==> src/rtl/proc_sequencer.sv <==
// Instruction sequencer for proc: fetches words from synchronous program memory, issues them
// with Run, supplies the mvi immediate, and handles start/step/halt plus a Done watchdog.
module proc_sequencer #(
  parameter int unsigned AW      = 8,
  parameter int unsigned TIMEOUT = 15
) (
  input  logic          Clock,
  input  logic          Reset,
  input  logic          Start,
  input  logic [AW-1:0] StartAddr,
  input  logic          Step,
  input  logic          HaltReq,
  output logic [AW-1:0] MemAddr,
  output logic          MemRd,
  input  logic [15:0]   MemData,
  output logic [15:0]   DIN,
  output logic          Run,
  input  logic          Done,
  output logic [AW-1:0] PC,
  output logic          Busy,
  output logic          Halted,
  output logic          Fault,
  output logic [15:0]   Retired
);

  localparam int unsigned WdW      = (TIMEOUT > 1) ? $clog2(TIMEOUT) : 1;
  localparam logic [2:0]  OpMvi    = 3'b100;
  localparam logic [15:0] HaltWord = 16'hFFFF;

  typedef enum logic [2:0] {
    StIdle,
    StFetch,
    StLoad,
    StExec,
    StHalted,
    StFault
  } state_e;

  state_e         state_q, state_d;
  logic [AW-1:0]  pc_q, pc_d;
  logic [15:0]    din_q, din_d;
  logic [15:0]    retired_q, retired_d;
  logic [WdW-1:0] wdog_q, wdog_d;
  logic           mvi_q, mvi_d;
  logic           run_q, busy_q, halted_q, fault_q;

  always_comb begin
    state_d   = state_q;
    pc_d      = pc_q;
    din_d     = din_q;
    retired_d = retired_q;
    wdog_d    = wdog_q;
    mvi_d     = mvi_q;
    MemRd     = 1'b0;
    MemAddr   = '0;
    unique case (state_q)
      StIdle, StHalted, StFault: begin
        if (Start) begin
          pc_d    = StartAddr;
          state_d = StFetch;
        end
      end
      StFetch: begin
        MemRd   = 1'b1;
        MemAddr = pc_q;
        state_d = StLoad;
      end
      StLoad: begin
        if (MemData == HaltWord) begin
          state_d = StHalted;
        end else begin
          din_d   = MemData;
          mvi_d   = (MemData[14:12] == OpMvi);
          wdog_d  = '0;
          state_d = StExec;
          // Prefetch the immediate so it arrives during the first EXEC cycle.
          if (MemData[14:12] == OpMvi) begin
            MemRd   = 1'b1;
            MemAddr = pc_q + AW'(1);
          end
        end
      end
      StExec: begin
        // A zero watchdog marks the first EXEC cycle, when the immediate is on MemData.
        if (mvi_q && (wdog_q == '0)) begin
          din_d = MemData;
        end
        if (Done) begin
          pc_d      = pc_q + (mvi_q ? AW'(2) : AW'(1));
          retired_d = retired_q + 16'd1;
          wdog_d    = '0;
          state_d   = (HaltReq || Step) ? StHalted : StFetch;
        end else if (wdog_q == WdW'(TIMEOUT - 1)) begin
          wdog_d  = '0;
          state_d = StFault;
        end else begin
          wdog_d = wdog_q + WdW'(1);
        end
      end
      default: state_d = StIdle;
    endcase
  end

  always_ff @(posedge Clock or posedge Reset) begin
    if (Reset) begin
      state_q   <= StIdle;
      pc_q      <= '0;
      din_q     <= '0;
      retired_q <= '0;
      wdog_q    <= '0;
      mvi_q     <= 1'b0;
      run_q     <= 1'b0;
      busy_q    <= 1'b0;
      halted_q  <= 1'b0;
      fault_q   <= 1'b0;
    end else begin
      state_q   <= state_d;
      pc_q      <= pc_d;
      din_q     <= din_d;
      retired_q <= retired_d;
      wdog_q    <= wdog_d;
      mvi_q     <= mvi_d;
      run_q     <= (state_d == StExec);
      busy_q    <= (state_d == StFetch) || (state_d == StLoad) || (state_d == StExec);
      halted_q  <= (state_d == StHalted);
      fault_q   <= (state_d == StFault);
    end
  end

  assign DIN     = din_q;
  assign PC      = pc_q;
  assign Run     = run_q;
  assign Busy    = busy_q;
  assign Halted  = halted_q;
  assign Fault   = fault_q;
  assign Retired = retired_q;

endmodule

==> config.mk <==
export PLATFORM = ihp-sg13g2
export DESIGN_NAME = proc_sequencer
export DESIGN_NICKNAME = d
export VERILOG_FILES = /design/src/rtl/proc_sequencer.sv
export SDC_FILE = /design/constraint.sdc
export NUM_CORES = 1
export LEC_CHECK = 0
export CAP_MARGIN = 20
export CELL_PAD_IN_SITES_DETAIL_PLACEMENT = 0
export CELL_PAD_IN_SITES_GLOBAL_PLACEMENT = 1
export CORE_MARGIN = 22
export CORE_UTILIZATION = 52
export CTS_CLUSTER_SIZE = 8
export DETAILED_ROUTE_END_ITERATION = 7
export DONT_BUFFER_PORTS = 1
export PLACE_DENSITY_LB_ADDON = 0.15
export SLEW_MARGIN = 20
export SYNTH_ARGS = -nofsm -noshare
export SYNTH_HDL_FRONTEND = slang
export SYNTH_SLANG_ARGS = --single-unit
==> constraint.sdc <==
create_clock -name Clock -period 4.6 [get_ports Clock]
set_clock_uncertainty 0.15 [all_clocks]
set_input_delay 0.92 -clock Clock [delete_from_list [all_inputs] [get_ports Clock]]
set_output_delay 0.92 -clock Clock [all_outputs]
set_load 0.05 [all_outputs]
== Word level (Yosys, flattened, before mapping) ==
Cells that the tools add are included.
Cells by class
  multiplexer cells: 23
  add/sub/neg operators: 4
  bitwise gates (word level): 1
  eq/ne operators: 17
  reduce and logical (&&, ||, !) cells: 14
Operators by type and width (count)
  $mux W16: 2
  $mux W8: 4
  $pmux W16 S2: 1
  $pmux W8 S2: 2
  $add A16 B1 Y16 const B: 1
  $eq A16 B16 Y1 const B: 1
  $eq A3 B3 Y1 const B: 5
  $mux W3: 5
  $eq A3 B2 Y1 const B: 4
  $mux W4: 3
  $pmux W3 S4: 1
  $add A8 B1 Y8 const B: 1
  $add A8 B2 Y8: 1
  $ne A2 B2 Y1 const B: 4
  $pmux W4 S2: 1
  $eq A3 B1 Y1 const B: 2
  $reduce_and A2 Y1: 3
  $reduce_and A3 Y1: 2
  $add A4 B1 Y4 const B: 1
  $eq A4 B4 Y1 const B: 1
  $logic_not A4 Y1: 1
  $reduce_bool A2 Y1: 2
  $logic_not A3 Y1: 1
  $logic_or A1 B1 Y1: 3
  other kinds (6): 7
Storage, ports and cells
  output and inout bits: 53
  flip-flop bits (word level): 52
  word-level logic and storage cells: 69
  input port bits: 30

== Longest topological paths before layout ==
Gate-level depths: netlist (run 1).
  depth in word-level cells: 7
  mapped depth: 7
  depth with buffers taken out: 4

== Worst setup path after synthesis (run 1) ==
OpenSTA, ideal clock, no wires.
  path kind: in2out
  from: input MemData[12]
  to: output MemAddr[5]
  path buffers: 2
  required time: 3530 ps
  path slack: 1793 ps
  data arrival time: 1737 ps
  stages on the path: 6
  path through: nor2_1 > nand4_1 > buf_2 > buf_2 > nand2b_1 > a22oi_1
On the way
  longest elaborated chain between the ends: 4
  elaborated cells on any way between the ends: 5
  classes of those cells: eq/ne: 2; mux: 3
Ends and longest elaborated chain
  start, declared: line 15  | input logic [15:0] MemData,
  $eq A3 B3 Y1: line 77  | if (MemData[14:12] == OpMvi) begin
  $mux W8: line 77
  $mux W8 *: line 69  | if (MemData == HaltWord) begin
  $pmux W8 S2 *: line 56  | unique case (state_q)
  end, declared: line 13  | output logic [AW-1:0] MemAddr,
Every way passes the cells marked *; elsewhere a longest branch is shown, timed or not.

== Worst setup path after layout (run 1) ==
  from: input MemData[12]
  to: output MemAddr[2]
The elaborated chain is that of the path after synthesis.

==> results of run 1 <==
-- metrics by stage --
stage / setup slack [ns] / power [µW] / util / hold WS (ns) / area (µm²)
2_1_floorplan: 1.79 / 1560 / - / 0.163 / 5010
3_3_place_gp: 1.47 / 1650 / 0.540 / 0.176 / 5000
3_5_place_dp: 1.45 / 1650 / 0.540 / 0.180 / 5000
4_1_cts: 1.44 / 1820 / 0.557 / 0.196 / 5150
5_1_grt: 1.33 / 1890 / 0.557 / 0.220 / 5150
6_report: 1.45 / 1810 / 0.557 / 0.192 / 5150
-- flip-flops by register name, summed over array words and instances, names as in the netlist, 3 cells and up --
signal	count
wdog_q	4
state_q	3
Retired	16
PC	8
DIN	16
-- cells in the final DEF, fill, tap and decap left out --
cell      count
dfrbpq_1     52
o21ai_1      34
nand2_1      21
buf_1        20
inv_1        17
nor2_1       16
xnor2_1      14
nand4_1      13
mux2_1       13
and2_1       12
nand3_1      10
buf_4         9
nor2b_1       8
nand2b_1      7
a22oi_1       7
a21oi_1       7
nor4_1        6
mux2_2        6
nor3_1        5
a21o_1        5
a221oi_1      3
xor2_1        3
nor4_2        2
nand3b_1      2
or3_1         2
or2_1         2
or4_1         2
and4_1        2
nor2b_2       1
nand2_2       1
and3_1        1
or4_2         1
-- layout make-up --
cell class	instances	area, µm²
Clock buffer	9	131
Timing Repair Buffer	20	145
Clock inverter	4	21.8
Inverter	13	70.8
Sequential cell	52	2550
Fill cell	503	4100
Multi-Input combinational cell	206	2240
-- worst register-to-register path: cells and delay by family (launching register included) --
| kind | cells | stage delay [ns] |
|---|---|---|
| DFF | 1 | 0.20 |
| and+or+nand+nor | 2 | 0.36 |
| buffers and inverters | 2 | 0.44 |
| muxes | 1 | 0.21 |
| AOI/OAI and AO/OA | 1 | 0.40 |
-- metal layers --
metal	part of all wire	vias up
Metal1	-	1084
Metal5	0	-
Metal4	0.0077	2
Metal2	0.58	980
Metal3	0.42	26
-- power by group through the flow --
stage / Sequential, µW / Clock (µW) / Combinational [µW]
4_1_cts: 1140 / 175 / 506
3_5_place_dp: 1150 / 0 / 505
3_3_place_gp: 1150 / 0 / 502
2_1_floorplan: 1120 / 0 / 436
5_1_grt: 1150 / 190 / 555
6_report: 1130 / 171 / 505
-- worst paths after layout --
kind,startpoint,to,slack [ns],depth (start not counted)
max,MemData[12],MemAddr[2],1.45,6
min,PC[2],PC[2],0.19,2
max reg2reg,state_q[1],DIN[9],2.72,6
min reg2reg,PC[2],PC[2],0.19,2
max in group asynchronous,Reset,PC[6],2.79,4
min in group asynchronous,Reset,DIN[8],0.80,1
-- logic make-up (layout without fill, tap and decap cells) --
family                    count (synthesis)  count (layout)  synth area share
AOI/OAI and AO/OA                        56              56             0.111
xor gates and xnor gates                 17              17            0.0492
buffers and inverters                    25              46            0.0453
DFF                                      52              52             0.508
muxes                                    19              19            0.0710
and+or+nand+nor                         114             114             0.215
==> results.py, run 1 <==
metrics = {
    "grt": {
        "metal3_usage": 0.104,
        "metal2_usage": 0.175,
        "track_usage": 0.0676,
        "grt_pass1_wl_mm": 14.8,
        "use_metal4": 0,
        "first_global_vias": 2126,
        "grt_start_max_net_pins": 10,
        "antenna_found_initial": 0,
        "grt-ovfl-total": 0,
        "top_usage_layer": "Metal2",
    },
    "yosys": {
        "ys_ff_latch": 52,
        "synth_top_area_frac": 0.508,
        "synth_seq_area_share": 0.508,
        "ys_top_cells_by_count": "52 x dfrbpq_1, 34 x o21ai_1, 21 x nand2_1",
        "ys_warn_count": 1,
        "syn-cell-area_um2": 5010,
        "synth.most_common_cell": "dfrbpq_1",
        "netlist_top_cells_area": "dfrbpq_1 51%, o21ai_1 6.2%, mux2_1 4.7%",
        "synth_area_leader_cell": "dfrbpq_1",
        "yosys.cell_types.count": 35,
        "syn_inst": 283,
        "synth_nets": 313,
        "synth_area_per_cell_um2": 17.7,
        "ys.flop_type": "dfrbpq_1",
    },
    "detailed_routing": {
        "metal4WireLength_um": 76,
        "drtIter0Drc": 86,
        "drc": 0,
        "ant_nets": 0,
        "wl_per_cell_um": 32.3,
        "viasPerCell": 6.88,
        "first_pass_iters": 4,
        "wl_metal2_mm": 5.66,
        "routed_wl_mm": 9.81,
        "via_count": 2092,
        "wl_metal3_mm": 4.08,
    },
    "cts": {
        "cts_hold_buf": 0,
        "clockBufferDepth": 2,
        "worstSkewPairLatency_ns": 0.23,
        "post_cts_resized": 0,
        "cts_sinks": 52,
        "path_clk_slew_ns": 0.05,
        "cts_max_level": 3,
        "numCtsBuffers": 9,
        "cts-root-buf": "buf_4",
        "cts_tree": "built",
        "post-cts-setup-buffers": 0,
    },
    "critical_path": {
        "critPathMaxFanout": 8,
        "cpPeakStageDelay_ns": 0.33,
        "arrival_ns": 2.08,
        "cp_num_buf_inv": 2,
        "worst_ep_required_time_ns": 3.53,
        "start_kind": "input port",
        "cp_top_family": "simple AND/OR/NAND/NOR gates",
        "worstSetupPathType": "in -> out",
        "cp_slowest_cell": "nand4_1",
        "crit_chain": "nor2_1 -> nand4_1 -> buf_1 -> buf_1 -> o21ai_1 -> a21o_1",
        "cp-end-kind": "output port",
        "crit_top_cell": "buf_1",
    },
    "sta": {
        "fanout_violations": 0,
        "finalSetupViolations": 0,
        "fin_tns_setup_ns": 0,
        "finalCritPeriodShare": 0.685,
        "fmax_mhz": 318,
        "rsz0062_at_grt": "false",
        "slew_headroom": 0.778,
        "hold_viol_final": 0,
        "fin_crit_ns": 3.15,
        "tightest_slew_ns": 0.556,
        "slew_viol_final": 0,
    },
    "finish": {
        "antennaDiodeCount": 0,
        "fin_cells": 304,
        "drive_gt1_frac": 0.0658,
        "final_nets": 332,
        "syn_to_final_growth_pct": 2.82,
    },
    "die": {
        "io_pins": 83,
        "die_w_um": 142,
        "num_rows": 25,
        "n_tap_cell": 0,
        "die-height_um": 142,
        "die_area_um2": 20200,
        "core_um2": 9250,
        "start_util": 0.542,
    },
    "power": {
        "pwr-share-seq": 0.626,
        "p_int_uw": 1100,
        "leakage_uw": 0.280,
        "switching_share": 0.389,
        "powerDensity_nw_per_um2": 351,
        "vdd_drop_max_uv": 3340,
        "p_comb_frac": 0.279,
        "power_switching_uw": 703,
        "power.share.clock": 0.094,
    },
    "place": {
        "gp_congestion": 0.514,
        "dp_cells": 291,
        "port-buffer-count": 0,
        "hpwl_mm": 7.83,
    },
    "flow_run": {
        "maxCapViolations": 0,
    },
    "worst_hold_path": {
        "hp-class": "reg -> reg",
    },
    "status": {
        "status": "complete, no violations",
    },
}
Power figures use the tool's default switching activity.
==> run 2: changes to the inputs <==
--- a/config.mk
+++ b/config.mk
@@ -9,7 +9,7 @@
 export CELL_PAD_IN_SITES_DETAIL_PLACEMENT = 0
 export CELL_PAD_IN_SITES_GLOBAL_PLACEMENT = 1
 export CORE_MARGIN = 22
-export CORE_UTILIZATION = 52
+export CORE_UTILIZATION = 49
 export CTS_CLUSTER_SIZE = 8
 export DETAILED_ROUTE_END_ITERATION = 7
 export DONT_BUFFER_PORTS = 1
==> constraint.sdc (replaced) <==
create_clock -name Clock -period 3.1 [get_ports Clock]
set_clock_uncertainty 0.15 [all_clocks]
set_input_delay 0.62 -clock Clock [delete_from_list [all_inputs] [get_ports Clock]]
set_output_delay 0.62 -clock Clock [all_outputs]
set_load 0.05 [all_outputs]
==> run 2 against run 1 <==
Against the previous run: via count decreased by 1.3%; clock power increased by 48%; design area increased by 0.42%; critical path type unchanged; power increased by 48%; critical path depth unchanged; worst setup slack got worse by 0.74 ns; sequential share of layout area decreased by 0.21 points; wire length decreased by 3.9%; non-clock buffer count increased by 3; cell count increased by 0.99%.
==> results.py, run 2 (same netlist as run 1, synthesis figures left out) <==
metrics = {
    "place": {
        "gp_congestion": 0.525,
        "dpl_cell_area_um2": 5020,
        "port-buffer-count": 0,
        "hpwl_mm": 7.61,
    },
    "critical_path": {
        "worstSetupPathType": "in -> out",
        "worst_ep_required_time_ns": 2.33,
        "arrival_ns": 1.62,
        "crit_chain": "nor2_1 -> nand4_1 -> buf_1 -> or2_1 -> a22oi_1 -> buf_1",
        "cp_slowest_cell": "nand4_1",
        "critPathMaxFanout": 8,
        "r2r-start": "state_q[1]",
        "cp-end-kind": "output port",
        "cp-startpoint": "MemData[12]",
        "rrSetupSlack_ns": 1.47,
        "worstRegToRegCells": 5,
        "crit_top_cell": "buf_1",
        "start_kind": "input port",
        "cpPeakStageDelay_ns": 0.29,
    },
    "power": {
        "vdd_drop_max_uv": 4390,
        "leakage_uw": 0.316,
        "powerDensity_nw_per_um2": 517,
    },
    "cts": {
        "cts_sinks": 52,
        "cts-root-buf": "buf_4",
        "clockBufferDepth": 2,
        "path_clk_slew_ns": 0.05,
        "worstSkewPairLatency_ns": 0.23,
        "cts_tree": "built",
        "cts_hold_buf": 0,
        "post-cts-setup-buffers": 0,
        "numCtsBuffers": 9,
        "cts_max_level": 3,
        "post_cts_resized": 0,
    },
    "die": {
        "die_area_um2": 21100,
        "start_util": 0.506,
        "die_w_um": 145,
        "num_rows": 26,
        "core_um2": 9910,
        "n_tap_cell": 0,
        "io_pins": 83,
        "die-height_um": 145,
    },
    "grt": {
        "grt_start_max_net_pins": 10,
        "first_global_vias": 2117,
        "grt_pass1_wl_mm": 14.1,
        "track_usage": 0.0606,
        "antenna_found_initial": 0,
        "grt-ovfl-total": 0,
    },
    "sta": {
        "fin_tns_setup_ns": 0,
        "hold_viol_final": 0,
        "tightest_slew_ns": 0.543,
        "finalCritPeriodShare": 0.771,
        "finalSetupViolations": 0,
        "fanout_violations": 0,
        "rsz0062_at_grt": "false",
        "slew_viol_final": 0,
        "fmax_mhz": 418,
        "fin_crit_ns": 2.39,
        "slew_headroom": 0.783,
    },
    "detailed_routing": {
        "wl_per_cell_um": 30.7,
        "viasPerCell": 6.72,
        "first_pass_iters": 5,
        "drtIter0Drc": 72,
        "via_count": 2064,
        "wl_metal3_mm": 4.11,
        "metal4WireLength_um": 100,
        "wl_metal2_mm": 5.22,
        "drc": 0,
        "ant_nets": 0,
        "routed_wl_mm": 9.43,
    },
    "status": {
        "status": "complete, no violations",
    },
    "finish": {
        "fillers": 567,
        "final_nets": 335,
        "antennaDiodeCount": 0,
        "fin_area_um2": 5170,
        "drive_gt1_frac": 0.0651,
        "final_common_cell": "dfrbpq_1",
        "syn_to_final_growth_pct": 3.26,
        "mostFrequentLayoutCells": "52 x dfrbpq_1, 34 x o21ai_1, 23 x buf_1, 21 x nand2_1, 17 x inv_1",
        "postLayoutCoreUtil": 0.522,
    },
    "worst_hold_path": {
        "hp-class": "reg -> reg",
        "whs_path_depth": 2,
        "min-delay-start": "wdog_q[1]",
    },
    "flow_run": {
        "maxCapViolations": 0,
    },
}
run 2: changes by cell type in the layout (fill, tap and decap cells not counted), sizes merged:
cell	before	now
buf	29	32
run 2: area by class of cell:
type                       instances  area, µm²  share of cell area
sequential                        52       2550               0.492
clock buffer                       9        131              0.0252
inverter                          13       70.8              0.0137
timing repair buffer              23        167              0.0323
clock inverter                     4       21.8             0.00421
multi-input combinational        206       2240               0.432
run 2: final timing paths:
| kind | to |
|---|---|
| min | wdog_q[1] |
| min in group asynchronous | DIN[12] |
| max reg2reg | DIN[5] |
| max in group asynchronous | Run |
| max | MemAddr[5] |
| min reg2reg | wdog_q[1] |
run 2: metal layers:
layer	vias to the layer above	part of all wire	GRT usage
Metal5	-	0	0
Metal4	0	0.011	0
Metal3	25	0.44	0.0984
Metal2	950	0.55	0.150
Metal1	1089	-	-
run 2: critical path, delay by kind of cell:
family / cells / cell delay [ns]
AND/OR/NAND/NOR: 3 / 0.49
AO/OA/AOI/OAI: 1 / 0.08
buffers and inverters: 2 / 0.43
run 2: per-stage QoR:
step	worst slack [ns]	hold WS, ns	total power [µW]	instances
after floorplan	0.893	0.163	2310	283
after global placement	0.716	0.192	2450	294
after detailed placement	0.706	0.190	2450	294
after CTS	0.703	0.205	2700	307
after global routing	0.617	0.242	2810	307
final	0.708	0.206	2680	307
run 2: power by group:
part           internal (µW)  switching (µW)
registers               1230             443
logic                    297             448
clock network            111             142
==> run 3: changes to the inputs <==
==> constraint.sdc (replaced) <==
create_clock -name Clock -period 2.3 [get_ports Clock]
set_clock_uncertainty 0.15 [all_clocks]
set_input_delay 0.46 -clock Clock [delete_from_list [all_inputs] [get_ports Clock]]
set_output_delay 0.46 -clock Clock [all_outputs]
set_load 0.05 [all_outputs]
==> run 3 against run 2 <==
Against the previous run: combinational power grew 40%; clock power up 37%; highest routed layer unchanged; global-route usage is 0.34 points higher; via count grew 1.1%; largest power group unchanged.
==> results.py, run 3 (same netlist as run 1, synthesis figures left out) <==
metrics = {
    "critical_path": {
        "cp_num_buf_inv": 2,
        "cpPeakStageDelay_ns": 0.25,
        "worstSetupPathType": "reg -> out",
        "cp-end-kind": "output port",
        "crit_chain": "nor2b_2 -> nand4_1 -> buf_2 -> buf_1 -> nor4_1 -> a21o_1",
        "start_kind": "flip-flop",
        "worst_ep_required_time_ns": 1.69,
        "arrival_ns": 1.46,
        "critPathMaxFanout": 8,
        "cp_top_family": "simple AND/OR/NAND/NOR gates",
        "cp_slowest_cell": "a21o_1",
    },
    "power": {
        "vdd_drop_max_uv": 5040,
        "leakage_uw": 0.315,
        "powerDensity_nw_per_um2": 697,
        "total_power_uw": 3640,
    },
    "sta": {
        "slew_headroom": 0.861,
        "slew_viol_final": 0,
        "fin_crit_ns": 2.07,
        "rsz0062_at_grt": "false",
        "fin_tns_setup_ns": 0,
        "fmax_mhz": 484,
        "fanout_violations": 0,
        "tightest_slew_ns": 0.349,
        "finalSetupViolations": 0,
        "hold_viol_final": 0,
        "finalCritPeriodShare": 0.898,
    },
    "detailed_routing": {
        "drtIter0Drc": 107,
        "first_pass_iters": 4,
        "routed_wl_mm": 9.80,
        "wl_per_cell_um": 31.6,
        "drc": 0,
        "via_count": 2086,
        "ant_nets": 0,
        "viasPerCell": 6.73,
    },
    "grt": {
        "grt_start_max_net_pins": 10,
        "grt_pass1_wl_mm": 14.9,
        "grt-ovfl-total": 0,
        "antenna_found_initial": 0,
        "track_usage": 0.0640,
        "first_global_vias": 2104,
    },
    "cts": {
        "cts_tree": "built",
        "cts_max_level": 3,
        "post-cts-setup-buffers": 0,
        "path_clk_slew_ns": 0.05,
        "clockBufferDepth": 2,
        "post_cts_resized": 0,
        "numCtsBuffers": 9,
        "cts_hold_buf": 0,
        "worstSkewPairLatency_ns": 0.24,
        "cts_sinks": 52,
        "cts-root-buf": "buf_4",
    },
    "finish": {
        "drive_gt1_frac": 0.0742,
        "syn_to_final_growth_pct": 4.09,
        "mostFrequentLayoutCells": "52 x dfrbpq_1, 34 x o21ai_1, 23 x buf_1, 21 x nand2_1, 17 x inv_1",
        "fillers": 568,
        "antennaDiodeCount": 0,
        "final_nets": 338,
        "final_common_cell": "dfrbpq_1",
    },
    "place": {
        "gp_congestion": 0.525,
        "port-buffer-count": 0,
        "hpwl_mm": 7.76,
    },
    "die": {
        "num_rows": 26,
        "n_tap_cell": 0,
        "die_w_um": 145,
        "start_util": 0.506,
        "core_um2": 9910,
        "die_area_um2": 21100,
        "io_pins": 83,
        "die-height_um": 145,
    },
    "flow_run": {
        "maxCapViolations": 0,
    },
    "status": {
        "status": "complete, no violations",
    },
    "worst_hold_path": {
        "hp-class": "in -> reg",
    },
}
==> run 3: power breakdown <==
group / switching [µW] / internal [µW]
Clock: 196 / 150
Sequential: 585 / 1660
Combinational: 623 / 420
==> run 3: cell type report <==
cell class | count | area (µm²) | area share
multi-input cells | 206 | 2240 | 0.429
clock inverters | 4 | 21.8 | 0.00417
inverters | 13 | 70.8 | 0.0136
flip-flops and latches | 52 | 2550 | 0.488
repair buffers | 26 | 209 | 0.0400
clock buffers | 9 | 131 | 0.0250
==> run 3: path summary, 6_finish.rpt <==
kind,end,slack [ns],cells past startpoint,from
max,MemAddr[6],0.23,6,state_q[1]
min,DIN[13],0.20,1,MemData[13]
max reg2reg,Retired[14],0.70,5,state_q[0]
min reg2reg,wdog_q[1],0.22,2,wdog_q[1]
max in group asynchronous,DIN[5],1.17,3,Reset
min in group asynchronous,DIN[13],0.33,1,Reset
==> run 3: routing by layer <==
layer / global-route usage / up-vias / routed length, µm
Metal4: 0 / 0 / 134
Metal1: - / 1094 / -
Metal3: 0.0979 / 25 / 4230
Metal2: 0.166 / 967 / 5430
Metal5: 0 / - / 0
==> run 3: through the flow <==
step / util / setup WS [ns] / hold WS, ns / cells / cell area [µm²]
3_5_place_dp: 0.511 / 0.339 / 0.198 / 297 / 5060
2_1_floorplan: - / 0.413 / 0.163 / 283 / 5010
5_1_grt: 0.527 / 0.109 / 0.168 / 310 / 5220
3_3_place_gp: 0.511 / 0.366 / 0.197 / 297 / 5060
4_1_cts: 0.527 / 0.211 / 0.184 / 310 / 5220
6_report: 0.527 / 0.234 / 0.197 / 310 / 5220
